File: config.mk
export PLATFORM = asap7
export DESIGN_NAME = mips_regfile_mp
export DESIGN_NICKNAME = d
export VERILOG_FILES = /design/src/rtl/mips_pkg.sv /design/src/rtl/rf_bypass_mux.sv /design/src/rtl/mips_regfile_mp.sv
export SDC_FILE = /design/constraint.sdc
export NUM_CORES = 1
export LEC_CHECK = 0
export BUFFER_PORTS_ARGS = -buffer_cell BUFx4_ASAP7_75t_R
export CORE_UTILIZATION = 47
export CORNER = BC
export DETAILED_ROUTE_END_ITERATION = 7
export HOLD_SLACK_MARGIN = 2.0
export PLACE_DENSITY = 0.62
export SYNTH_ARGS = -nofsm -noshare
export SYNTH_HDL_FRONTEND = slang
export SYNTH_SLANG_ARGS = --single-unit
File: constraint.sdc
# times in ps, capacitances in fF
create_clock -name clock -period 450 [get_ports clock]
set_input_delay 90 -clock clock [delete_from_list [all_inputs] [get_ports clock]]
set_output_delay 90 -clock clock [all_outputs]
set_load 5 [all_outputs]
File: src/rtl/mips_pkg.sv
// Shared definitions for the MIPS register file slice.
package mips_pkg;

    localparam int REG_ZERO       = 0;
    localparam int DATA_W_DEFAULT = 32;
    localparam int REGS_DEFAULT   = 32;

    // Register-file control state: clear sweep after reset, then normal operation.
    typedef enum logic [0:0] {
        RF_CLEAR = 1'b0,
        RF_RUN   = 1'b1
    } rf_state_t;

endpackage

File: src/rtl/rf_bypass_mux.sv
// Per-read-port lane selector: array word, overridden by the highest-index
// matching write port in the same cycle, and forced to zero for register 0
// when the hardwired zero register is enabled.
module rf_bypass_mux
    import mips_pkg::*;
#(
    parameter int DATA_W   = DATA_W_DEFAULT,
    parameter int ADDR_W   = 5,
    parameter int NUM_WR   = 1,
    parameter int ZERO_REG = 1
) (
    input  logic [ADDR_W-1:0]        rd_addr,
    input  logic [DATA_W-1:0]        array_word,
    input  logic [NUM_WR-1:0]        wr_en,
    input  logic [NUM_WR*ADDR_W-1:0] wr_addr,
    input  logic [NUM_WR*DATA_W-1:0] wr_data,
    output logic [DATA_W-1:0]        lane_data
);

    // Later ports overwrite earlier matches, so the highest index wins.
    always_comb begin
        lane_data = array_word;
        for (int j = 0; j < NUM_WR; j++) begin
            if (wr_en[j] && (wr_addr[j*ADDR_W +: ADDR_W] == rd_addr)) begin
                lane_data = wr_data[j*DATA_W +: DATA_W];
            end
        end
        if ((ZERO_REG != 0) && (rd_addr == ADDR_W'(REG_ZERO))) begin
            lane_data = '0;
        end
    end

endmodule

File: src/rtl/mips_regfile_mp.sv
// Multi-port MIPS general-purpose register file with a post-reset clear
// sweep, same-cycle write-through bypass, optional hardwired zero register
// and highest-index-wins write priority.
//
// Stall contract: busy is a level signal. While it is high the pipeline must
// hold; every read lane returns zero and any write presented is dropped
// (never queued). Once busy falls the file accepts writes and reads every cycle.
module mips_regfile_mp
    import mips_pkg::*;
#(
    parameter int DATA_W   = DATA_W_DEFAULT,
    parameter int DEPTH    = REGS_DEFAULT,
    parameter int ADDR_W   = $clog2(DEPTH),
    parameter int NUM_RD   = 2,
    parameter int NUM_WR   = 1,
    parameter int ZERO_REG = 1
) (
    input  logic                     clock,
    input  logic                     reset,
    input  logic [NUM_RD*ADDR_W-1:0] rd_addr,
    output logic [NUM_RD*DATA_W-1:0] rd_data,
    input  logic [NUM_WR-1:0]        wr_en,
    input  logic [NUM_WR*ADDR_W-1:0] wr_addr,
    input  logic [NUM_WR*DATA_W-1:0] wr_data,
    output logic                     busy
);

    localparam logic [ADDR_W-1:0] LAST_IDX = ADDR_W'(DEPTH - 1);

    // Control state is kept in plain named signals so checkers can bind to it.
    rf_state_t         state;
    rf_state_t         state_nxt;
    logic [ADDR_W-1:0] clr_idx;
    logic [ADDR_W-1:0] clr_idx_nxt;

    logic [DATA_W-1:0] regs [DEPTH];

    // State and sweep-counter register; reset restarts the sweep from entry 0.
    always_ff @(posedge clock) begin
        if (reset) begin
            state   <= RF_CLEAR;
            clr_idx <= '0;
        end else begin
            state   <= state_nxt;
            clr_idx <= clr_idx_nxt;
        end
    end

    // Next state: advance the sweep, leave CLEAR once the last entry is cleared.
    // In RUN the counter wraps to zero and simply holds there.
    always_comb begin
        state_nxt   = state;
        clr_idx_nxt = clr_idx;
        if (state == RF_CLEAR) begin
            clr_idx_nxt = clr_idx + ADDR_W'(1);
            if (clr_idx == LAST_IDX) begin
                state_nxt = RF_RUN;
            end
        end
    end

    assign busy = (state == RF_CLEAR);

    // Storage: clear one entry per cycle during the sweep, otherwise commit
    // writes in port order so the highest-index port wins on a collision.
    always_ff @(posedge clock) begin
        if (!reset) begin
            if (state == RF_CLEAR) begin
                regs[clr_idx] <= '0;
            end else begin
                for (int j = 0; j < NUM_WR; j++) begin
                    if (wr_en[j] &&
                        !((ZERO_REG != 0) && (wr_addr[j*ADDR_W +: ADDR_W] == ADDR_W'(REG_ZERO)))) begin
                        regs[wr_addr[j*ADDR_W +: ADDR_W]] <= wr_data[j*DATA_W +: DATA_W];
                    end
                end
            end
        end
    end

    // One bypass mux per read port; lanes are forced to zero during reset or the sweep.
    for (genvar k = 0; k < NUM_RD; k++) begin : g_rd
        logic [ADDR_W-1:0] lane_addr;
        logic [DATA_W-1:0] lane_val;

        assign lane_addr = rd_addr[k*ADDR_W +: ADDR_W];

        rf_bypass_mux #(
            .DATA_W   (DATA_W),
            .ADDR_W   (ADDR_W),
            .NUM_WR   (NUM_WR),
            .ZERO_REG (ZERO_REG)
        ) u_mux (
            .rd_addr    (lane_addr),
            .array_word (regs[lane_addr]),
            .wr_en      (wr_en),
            .wr_addr    (wr_addr),
            .wr_data    (wr_data),
            .lane_data  (lane_val)
        );

        assign rd_data[k*DATA_W +: DATA_W] = (busy || reset) ? '0 : lane_val;
    end

endmodule

======== Word level (Yosys, flattened, before mapping) ========
Memories as Yosys holds them, arrays and structs flattened.
Cells that the tools add are included.
cells by class
  add/sub/neg operators ................... 1
  eq/ne operators ......................... 3
  mux-type cells .......................... 18
  bitwise operators ....................... 1
  reduce and logical (&&, ||, !) cells .... 9
operators with widths
  kind                                                           number
  32-bit 2-to-1 mux                                              7
  32-bit OR reduction                                            1
  5-bit logical NOT                                              3
  5-bit equality test                                            2
  1-bit 2-to-1 mux                                               10
  5-bit by 1-bit adder with 5-bit output, second input constant  1
  5-bit equality test, second input constant                     1
  5-bit 2-to-1 mux                                               1
  1-bit logical AND                                              3
  1-bit logical NOT                                              1
  1-bit logical OR                                               1
  1-bit inverter                                                 1
storage, ports and cells
  flip-flop bits (word level) ............. 6
  RAM bits ................................ 1,024
  output and inout bits ................... 65
  logic and storage cells ................. 35
  memories ................................ 1
memory list
  memory  words  width  read ports  clocked after memory_dff  wr ports  line                   source
  regs    32     32     2           0                         1         mips_regfile_mp.sv:36  logic [DATA_W-1:0] regs [DEPTH];

======== Logic depth before layout (Yosys ltp) ========
Gate-level depths: netlist of the first run.
  depth after elaboration ................. 9
  mapped depth ............................ 10
  gate-level depth less buffers ........... 6

======== Hierarchy ========
A second synthesis of the first run with hierarchy kept.
second synthesis, totals
  cell total of the unflattened synthesis .. 7,775
  area total of the unflattened synthesis .. 948.342 um2
modules (own cells, without submodules)
  module           times used  cells an instance  area an instance (um2)  sequential area each (um2)
  mips_regfile_mp  1           7,525              923.410                 300.348
  rf_bypass_mux    2           125                12.466                  0.000

======== Least setup slack after synthesis of the first run ========
OpenSTA, ideal clock, no wires.
  kind .................................... in2out
  start point ............................. input port rd_addr[5]
  end point ............................... output port rd_data[62]
  arrival ................................. 297.9 ps
  required time ........................... 360.0 ps
  path slack .............................. 62.1 ps
  stages .................................. 9
  buffers on the path ..................... 5
  cells stage by stage .................... BUFx2 -> BUFx2 -> BUFx2 -> BUFx2 -> BUFx2 -> OA211x2 -> OR4x1 -> AND4x1 -> AO21x1
on the way
  cells in the longest elaborated chain, start to end .. 5
  elaborated cells between the ends (all ways) .. 7
ends and longest elaborated chain
  what                                                                             line                    source
  start: declaration                                                               mips_regfile_mp.sv:20   input logic [NUM_RD*ADDR_W-1:0] rd_addr,
  parallel branches: the longest is 3 deep, another holds memory read 32 x 32 bit  -
  32-bit 2-to-1 mux *                                                              rf_bypass_mux.sv:28     if ((ZERO_REG != 0) && (rd_addr == ADDR_W'(REG_ZERO))) begin
  32-bit 2-to-1 mux *                                                              mips_regfile_mp.sv:102  assign rd_data[k*DATA_W +: DATA_W] = (busy || reset) ? '0 : lane_val;
  end: declaration                                                                 mips_regfile_mp.sv:21   output logic [NUM_RD*DATA_W-1:0] rd_data,
Every way passes the cells marked *.

======== Worst setup path in the final report of the first run ========
  start point ............................. input port rd_addr[6]
  end point ............................... output port rd_data[61]
The elaborated chain is that of the path after synthesis.

==> results of run 1 <==
==> Yosys cell counts, drive strengths merged (5+ instances only) <==
| master | instances | area share [%] |
|---|---|---|
| AND2 | 645 | 6.5 |
| AND3 | 10 | 0.10 |
| AND4 | 35 | 0.41 |
| AO21 | 689 | 7.0 |
| AO22 | 167 | 2.5 |
| AO221 | 97 | 1.6 |
| AO32 | 5 | 0.067 |
| AOI21 | 37 | 0.50 |
| AOI221 | 64 | 1.5 |
| BUF | 726 | 6.9 |
| DFFHQN | 1030 | 35 |
| INV | 385 | 1.9 |
| NAND2 | 1362 | 14 |
| NOR2 | 37 | 0.37 |
| OA21 | 1005 | 12 |
| OA211 | 423 | 5.7 |
| OA33 | 66 | 1.1 |
| OAI21 | 44 | 0.59 |
| OR2 | 66 | 0.67 |
| OR3 | 180 | 1.8 |
| OR4 | 9 | 0.11 |
| XNOR2 | 9 | 0.17 |
==> registers in the layout (all words and copies together), names as in the netlist <==
register  cells
regs       1024
clr_idx       5
state         1
==> layer usage <==
layer	vias to the layer above	track usage, %
M7	-	0
M6	2	0.0457
M5	10	1.76
M4	370	3.55
M3	4585	28.8
M2	37400	35.6
M1	23700	-
==> metrics by stage <==
| stage | area (µm²) | hold slack, ps | cells | setup WS [ps] | total power, mW |
|---|---|---|---|---|---|
| floorplan | 867 | 38.7 | 7099 | 62.1 | 6.03 |
| detailed placement | 865 | 39.8 | 7188 | 10.9 | 6.25 |
| CTS | 899 | 29.6 | 7293 | 8.51 | 9.66 |
| global route | 899 | 37.3 | 7293 | 0.127 | 9.85 |
| finish | 899 | 39.9 | 7293 | 1.55 | 9.66 |
| global placement | 865 | 39.8 | 7188 | 6.23 | 6.24 |
==> path summary, 6_finish.rpt <==
kind | slack (ps) | cells after the start | startpoint | end
worst max-delay path | 2 | 9 | rd_addr[6] | rd_data[61]
worst min-delay path | 40 | 1 | regs[0][24] | regs[0][24]
worst min register to register | 40 | 1 | regs[0][24] | regs[0][24]
worst max register to register | 106 | 7 | state | regs[2][23]
==> power by group through the flow <==
stage | clock network [mW] | registers, mW | logic (mW)
floorplan | 0 | 4.47 | 1.56
global placement | 0 | 4.52 | 1.73
detailed placement | 0 | 4.51 | 1.74
CTS | 3.52 | 4.40 | 1.74
global route | 3.62 | 4.42 | 1.82
finish | 3.51 | 4.40 | 1.76
==> kinds of logic (layout without fill, tap and decap cells) <==
kind of cell / Yosys count / after routing / share of synthesized area [%]
xor gates and xnor gates: 9 / 9 / 0.167
buffers and inverters: 1111 / 909 / 8.88
DFF: 1030 / 1030 / 34.7
AOI/OAI and AO/OA: 2600 / 2600 / 32.5
and+or+nand+nor: 2349 / 2349 / 23.8
==> cells in the final DEF (no fill, tap or decap), types with 2 or more instances in the layout <==
| master | synthesis | layout |
|---|---|---|
| BUFx4 | 3 | 112 |
| AO21x1 | 689 | 689 |
| BUFx16f | 0 | 5 |
| INVx5 | 0 | 7 |
| NOR2x1 | 37 | 34 |
| BUFx24 | 0 | 64 |
| AO221x1 | 97 | 97 |
| OR3x2 | 0 | 20 |
| OR4x2 | 0 | 6 |
| BUFx6f | 44 | 127 |
| INVx8 | 0 | 2 |
| OR2x2 | 66 | 66 |
| OA211x2 | 423 | 423 |
| INVx2 | 0 | 2 |
| INVx1 | 385 | 380 |
| BUFx12 | 0 | 9 |
| DFFHQNx1 | 1030 | 1030 |
| OR4x1 | 9 | 3 |
| AOI21x1 | 37 | 37 |
| AO32x1 | 5 | 5 |
| AO22x1 | 167 | 167 |
| INVx3 | 0 | 7 |
| BUFx3 | 103 | 176 |
| NOR2x2 | 0 | 3 |
| OR3x1 | 180 | 160 |
| BUFx2 | 552 | 3 |
| BUFx4f | 15 | 12 |
| NAND2x1 | 1362 | 1362 |
| OA33x2 | 66 | 66 |
| AOI22x1 | 2 | 2 |
| AOI221x1 | 64 | 64 |
| OAI21x1 | 44 | 44 |
| AND3x1 | 9 | 9 |
| XNOR2x2 | 9 | 9 |
| OA21x2 | 1005 | 1005 |
| AND4x1 | 35 | 35 |
| AND2x2 | 645 | 644 |
==> what timing repair did <==
action,4_1_cts,5_1_grt
gates resized for setup,0,3
setup buffers,0,0
endpoints found under the setup margin,0,16
==> cell type report <==
class                   count  share of cell area, %
multi-input cells        4958                   54.5
repair buffers            419                   5.18
clock inverters            15                  0.185
well taps                 396                   1.28
flip-flops and latches   1030                   33.4
clock buffers              90                   3.58
inverters                 385                   1.89
==> results.cfg, run 1 <==
[outcome]
status = finished, final reports clean

[cells_and_area]
n_antenna_cell = 0
area_growth_pct = 3.79
drive_gt1_share_pct = 40.2
fin_nets = 6900
fin_util_pct = 49.2
ff_latch_area_um2 = 300
n_fill_cell = 9221
multiInputGateArea_um2 = 490

[sta]
timing.fmax_ghz = 2.23
post-route-period-util_pct = 99.7
setup_violations = 0
fin_skew_ps = 11.0
worst_slew_pin_slew_ps = 179
fin_tns_setup_ps = 0
hold_viol = 0
rsz0062_at_grt = no
slew_headroom_pct = 44.0
slew_violations = 0
min_period_ps = 448

[routing]
wl_m3_mm = 11.8
vias = 66100
m2Wirelength_mm = 9.73
wl_m4_mm = 2.98
drtPass1Iterations = 5
post-route-drc-count = 0
routed_wl_mm = 25.0
drt_iter0_drc = 1427
wl_per_cell_um = 3.43
ant_nets = 0
viasPerCell = 9.06

[synth]
netlist_instances = 7099
synth_seq_cells = 1030
synth.distinct_cells = 35
synth_top_flop_cell = DFFHQNx1
synth-seq-area-share_pct = 34.7
syn-num-nets = 7149
synthesis.area_um2 = 867
syn_avg_cell_area_um2 = 0.122
ys_async_sr_fraction_pct = 0
yosysWarnings = 1

[clock_network]
h-tree-depth = 2
clk_pin_slew_worst_paths_ps = 20
cts_root_buffer = BUFx16f
clkSinkCount = 1030
clockBufferDepth = 3
ctsHoldBuffers = 0
cts_buffers = 56
clk_latency_ps = 82
cts_tree = done

[critical_path]
worstPathArrival_ps = 358
cp_slowest_cell = OA211x2
startpoint_type = input port
path_class = input port to output pin
max_stage_delay_ps = 46
crit_path_end_kind = output pin
critical_path.top_delay_family = buffers and inverters
path_buf_inv = 4
path_max_fanout = 35
cp.required_ps = 360
crit_top_cell = BUFx4
path_cells = BUFx4 > INVx5 > BUFx6f > OA211x2 > OR3x1 > AO221x1 > AND4x1 > AO21x1 > BUFx4

[place]
gp_congestion = 0.602
dpl.hpwl_mm = 15.9
io_buffers = 114

[global_routing]
grt_usage_pct = 14.3
grt_pass1_vias = 54900
gr-total-overflow = 0
grt_max_degree = 69
grt_pass1_wl_mm = 35.3

[power]
p_sw_mw = 2.43
p_sw_share_pct = 25.2
seq_power_share_pct = 45.5
comb_power_share_pct = 18.2
clkPwrFrac_pct = 36.3
peakVddDrop_mv = 8.78
cellLeakagePower_nw = 655
power_density_nw_per_um2 = 10700
p_int_mw = 7.23

[floorplan]
die_h_um = 44.9
die-area_um2 = 2020
placementRows = 158
pin_count = 115
die_width_um = 44.9
initial_core_util_pct = 47.4
coreArea_um2 = 1830

[worst_hold_path]
hp-class = register to register

[run]
cap_violations = 0
Note: power is estimated with default switching activity, not from simulation.
==> run 2, diff against run 1 <==
CORE_MARGIN = 1.5   (was default)
==> run 2 against run 1 <==
Maximum frequency down 0.53%. Global-route usage down 0.87 points. Sequential share of layout area up 0.19 points. Total power down 1.9%. Combinational power about the same. The flow now finishes with violations (setup timing). Critical path type unchanged. Largest power group unchanged. Flip-flop and latch count unchanged. Hold slack better by 0.40 ps.
==> results.cfg, run 2 (synthesized netlist as in run 1, its figures left out) <==
[outcome]
status = finished with violations
violations = setup timing

[sta]
worst_slack_ps = -0.862
fin_skew_ps = 9.83
slew_headroom_pct = 46.9
worst_slew_pin_slew_ps = 170
setup_violations = 3
post-route-period-util_pct = 100
fin_tns_setup_ps = -1.99
slew_violations = 0
min_period_ps = 451
fin_hold_ws_ps = 40.3
rsz0062_at_grt = no
hold_viol = 0
timing.fmax_ghz = 2.22

[clock_network]
cts_resized = 0
cts_root_buffer = BUFx16f
clk_pin_slew_worst_paths_ps = 14
clk_latency_ps = 77
h-tree-depth = 2
clkSinkCount = 1030
cts_tree = done
cts_buffers = 56
clockBufferDepth = 3
cts_setup_buffers = 0
ctsHoldBuffers = 0

[global_routing]
grt_max_degree = 64
grt_usage_pct = 13.4
grt_pass1_vias = 54100
gr-total-overflow = 0
grt_pass1_wl_mm = 34.9

[power]
power_mw = 9.48
power_density_nw_per_um2 = 10600
clkPwrFrac_pct = 35.1
p_sw_share_pct = 25.3
comb_power_share_pct = 18.5
p_int_mw = 7.08
peakVddDrop_mv = 7.64
seq_power_share_pct = 46.4
cellLeakagePower_nw = 647
p_sw_mw = 2.40

[critical_path]
critical_path.top_delay_family = buffers and inverters
cp.required_ps = 360
crit_path_end_kind = output pin
cp_slowest_cell = AND4x1
path_max_fanout = 45
startpoint_type = input port
path_cells = BUFx12 > INVx3 > BUFx6f > AO21x1 > AOI221x1 > AO221x1 > AND4x1 > AO21x1 > BUFx4
max_stage_delay_ps = 32
path_class = input port to output pin
crit_top_cell = AO21x1
path_buf_inv = 4
worstPathArrival_ps = 361

[cells_and_area]
fin_util_pct = 48.9
area_growth_pct = 3.20
fin_nets = 6880
n_antenna_cell = 0
final_cell_mix = NAND2x1, DFFHQNx1, OA21x2, AO21x1, AND2x2
drive_gt1_share_pct = 40.0
instances_no_fill = 7270
reg_top3 = regs x1024, clr_idx x5, state x1
regMostFlops = regs
final_area_um2 = 894
final_common_cell = NAND2x1
largest_register_ffs = 1024

[place]
io_buffers = 114
placed_cell_area_um2 = 863
dpl.hpwl_mm = 15.8
dp_slack_ps = 17.9
gp_congestion = 0.585
placed_cells = 7168

[run]
cap_violations = 0

[routing]
vias = 65700
drt_iter0_drc = 1627
ant_nets = 0
routed_wl_mm = 24.8
wl_m4_mm = 2.66
wl_m3_mm = 12.1
viasPerCell = 9.04
wl_per_cell_um = 3.41
m2Wirelength_mm = 9.42
drtPass1Iterations = 4
post-route-drc-count = 0

[floorplan]
initial_core_util_pct = 47.4
die_width_um = 45.9
die_h_um = 45.9
coreArea_um2 = 1830
placementRows = 158
die-area_um2 = 2110
pin_count = 115

[worst_hold_path]
hp-class = register to register
==> run 2: cell types whose count changed in the layout (fill, tap and decap cells not counted), sizes merged <==
cell,before,now
INV,399,402
CKINVDC,1,0
BUF,509,484
==> run 2: per-layer routing <==
layer	up-vias	part of all wire (%)	global-route usage, %
M7	-	0	0
M6	0	0.10	0
M5	8	2.5	2.20
M4	418	11	2.99
M3	4268	49	27.8
M2	37300	38	32.3
M1	23700	-	-
==> run 2: path summary, 6_finish.rpt <==
path | from | end | slack (ps) | cells past startpoint
max | rd_addr[5] | rd_data[59] | -0.9 | 9
min reg2reg | regs[0][23] | regs[0][23] | 40 | 1
max reg2reg | state | regs[2][17] | 97 | 7
min | regs[0][23] | regs[0][23] | 40 | 1
==> run 2: cell type report <==
type                            count  area [µm²]
Multi-Input combinational cell   4958         490
Inverter                          385        17.0
Clock buffer                       85        29.9
Fill cell                        9225         935
Timing Repair Buffer              399        44.1
Clock inverter                     17        1.49
Sequential cell                  1030         300
Tap cell                          396        11.5
==> run 2: power groups by stage <==
stage               combinational (mW)  sequential (mW)  clock [mW]
floorplan                         1.56             4.47           0
global placement                  1.73             4.51           0
detailed placement                1.74             4.51           0
CTS                               1.74             4.40        3.33
global route                      1.82             4.42        3.43
finish                            1.76             4.40        3.32
==> run 3, diff against run 2 <==
CTS_BUF_LIST = BUFx16f_ASAP7_75t_R   (was default)
SLEW_MARGIN = 0   (was default)
==> run 3 against run 2 <==
The flow still finishes with violations (setup timing). Utilization is 0.52 points lower. Clock skew decreased by 0.57 ps. Non-clock buffer count unchanged. Via count is 0.24% lower. Design area shrank 1.1%. Clock-buffer cell count fell by 26. Clock power shrank 23%. Highest routed layer is now M7.
==> results.cfg, run 3 (synthesized netlist as in run 1, its figures left out) <==
[routing]
routed_wl_mm = 24.8
ant_nets = 0
viasPerCell = 9.02
post-route-drc-count = 0
vias = 65600
wl_per_cell_um = 3.41
drt_iter0_drc = 1637
drtPass1Iterations = 5

[critical_path]
cp.required_ps = 360
critical_path_depth = 9
reg2reg_slack_ps = 95
path_buf_inv = 4
path_class = input port to output pin
path_max_fanout = 62
path_cells = BUFx8 > INVx3 > BUFx6f > OA211x2 > AO21x1 > AO221x1 > OAI21x1 > AO221x1 > BUFx4
worstPathArrival_ps = 362
cp_slowest_cell = OA211x2
rr_endpoint = regs[3][2]
max_stage_delay_ps = 50
ff2ff_path_depth = 7
startpoint_type = input port
crit_path_end_kind = output pin
reg2reg_from = state
critical_path.top_delay_family = compound AO/OA/AOI/OAI gates
crit_top_cell = AO221x1

[floorplan]
die_width_um = 45.9
initial_core_util_pct = 47.4
pin_count = 115
coreArea_um2 = 1830
die-area_um2 = 2110
placementRows = 158
die_h_um = 45.9

[sta]
slew_violations = 0
slew_headroom_pct = 46.5
fin_skew_ps = 9.26
hold_viol = 0
timing.fmax_ghz = 2.21
worst_slack_ps = -2.28
worst_slew_pin_slew_ps = 171
fin_hold_ws_ps = 40.2
rsz0062_at_grt = no
setup_violations = 1
min_period_ps = 452
post-route-period-util_pct = 101

[clock_network]
cts_setup_buffers = 0
cts_buffers = 56
cts_root_buffer = BUFx16f
clkSinkCount = 1030
cts_tree = done
h-tree-depth = 2
ctsHoldBuffers = 0
cts_resized = 0
clockBufferDepth = 3
clk_latency_ps = 77
clk_pin_slew_worst_paths_ps = 16

[global_routing]
grt_max_degree = 64
top_usage_layer = M2
grt_pass1_wl_mm = 34.9
grt_pass1_vias = 54000
gr-total-overflow = 0
use_m4_pct = 3.10
use_m2_pct = 32.2
use_m3_pct = 27.7
grt_usage_pct = 13.4

[cells_and_area]
regMostFlops = regs
fin_nets = 6880
final_cell_mix = NAND2x1, DFFHQNx1, OA21x2, AO21x1, AND2x2
n_antenna_cell = 0
area_growth_pct = 2.11
drive_gt1_share_pct = 40.0
instances_no_fill = 7270
multiInputGateArea_um2 = 490
reg_top3 = regs x1024, clr_idx x5, state x1
ff_latch_area_um2 = 300
final_common_cell = NAND2x1
largest_register_ffs = 1024
n_fill_cell = 9287

[power]
power_density_nw_per_um2 = 9850
peakVddDrop_mv = 6.17
cellLeakagePower_nw = 636
power_mw = 8.72

[worst_hold_path]
hold_path_end = regs[0][23]
hp-class = register to register
hold_start = regs[0][23]
hold_depth = 1

[place]
dpl.hpwl_mm = 15.8
io_buffers = 114
gp_congestion = 0.585
placed_cells = 7168
dp_slack_ps = 17.9

[outcome]
violations = setup timing
status = finished with violations

[run]
cap_violations = 0
run 3: cell count changes in the layout (fill, tap and decap cells not counted), sizes merged:
| cell | previous run | this run |
|---|---|---|
| BUF | 484 | 458 |
| INV | 402 | 428 |
run 3: layout make-up:
class / count / share of cell area, %
Sequential cell: 1030 / 33.9
Multi-Input combinational cell: 4958 / 55.4
Clock inverter: 43 / 0.335
Timing Repair Buffer: 399 / 4.98
Tap cell: 396 / 1.31
Clock buffer: 59 / 2.14
Inverter: 385 / 1.92
run 3: through the flow:
stage	setup TNS, ps	utilization (%)	cell area (µm²)
CTS	0	48.4	885
detailed placement	0	47.2	863
finish	-2.28	48.4	885
global route	0	48.4	885
global placement	0	47.2	863
floorplan	0	-	867
run 3: layer usage:
metal	routed length, µm	vias to the layer above
M7	1	-
M6	11	2
M4	2660	407
M5	613	12
M1	-	23700
M2	9430	37200
M3	12100	4235
run 3: worst max-delay path by stage:
stage                    start           to  slack, ps
floorplan           rd_addr[5]  rd_data[62]         62
global placement    rd_addr[7]  rd_data[54]         18
detailed placement  rd_addr[7]  rd_data[54]         18
CTS                      state   rd_data[9]         16
global route        rd_addr[7]  rd_data[54]          4
finish              rd_addr[0]  rd_data[29]         -2
run 3: where the power goes:
part	total [mW]	switching (mW)	internal, mW
Clock	2.56	1.32	1.24
Sequential	4.40	0.367	4.03
Combinational	1.76	0.715	1.04
Total	8.72	2.40	6.31
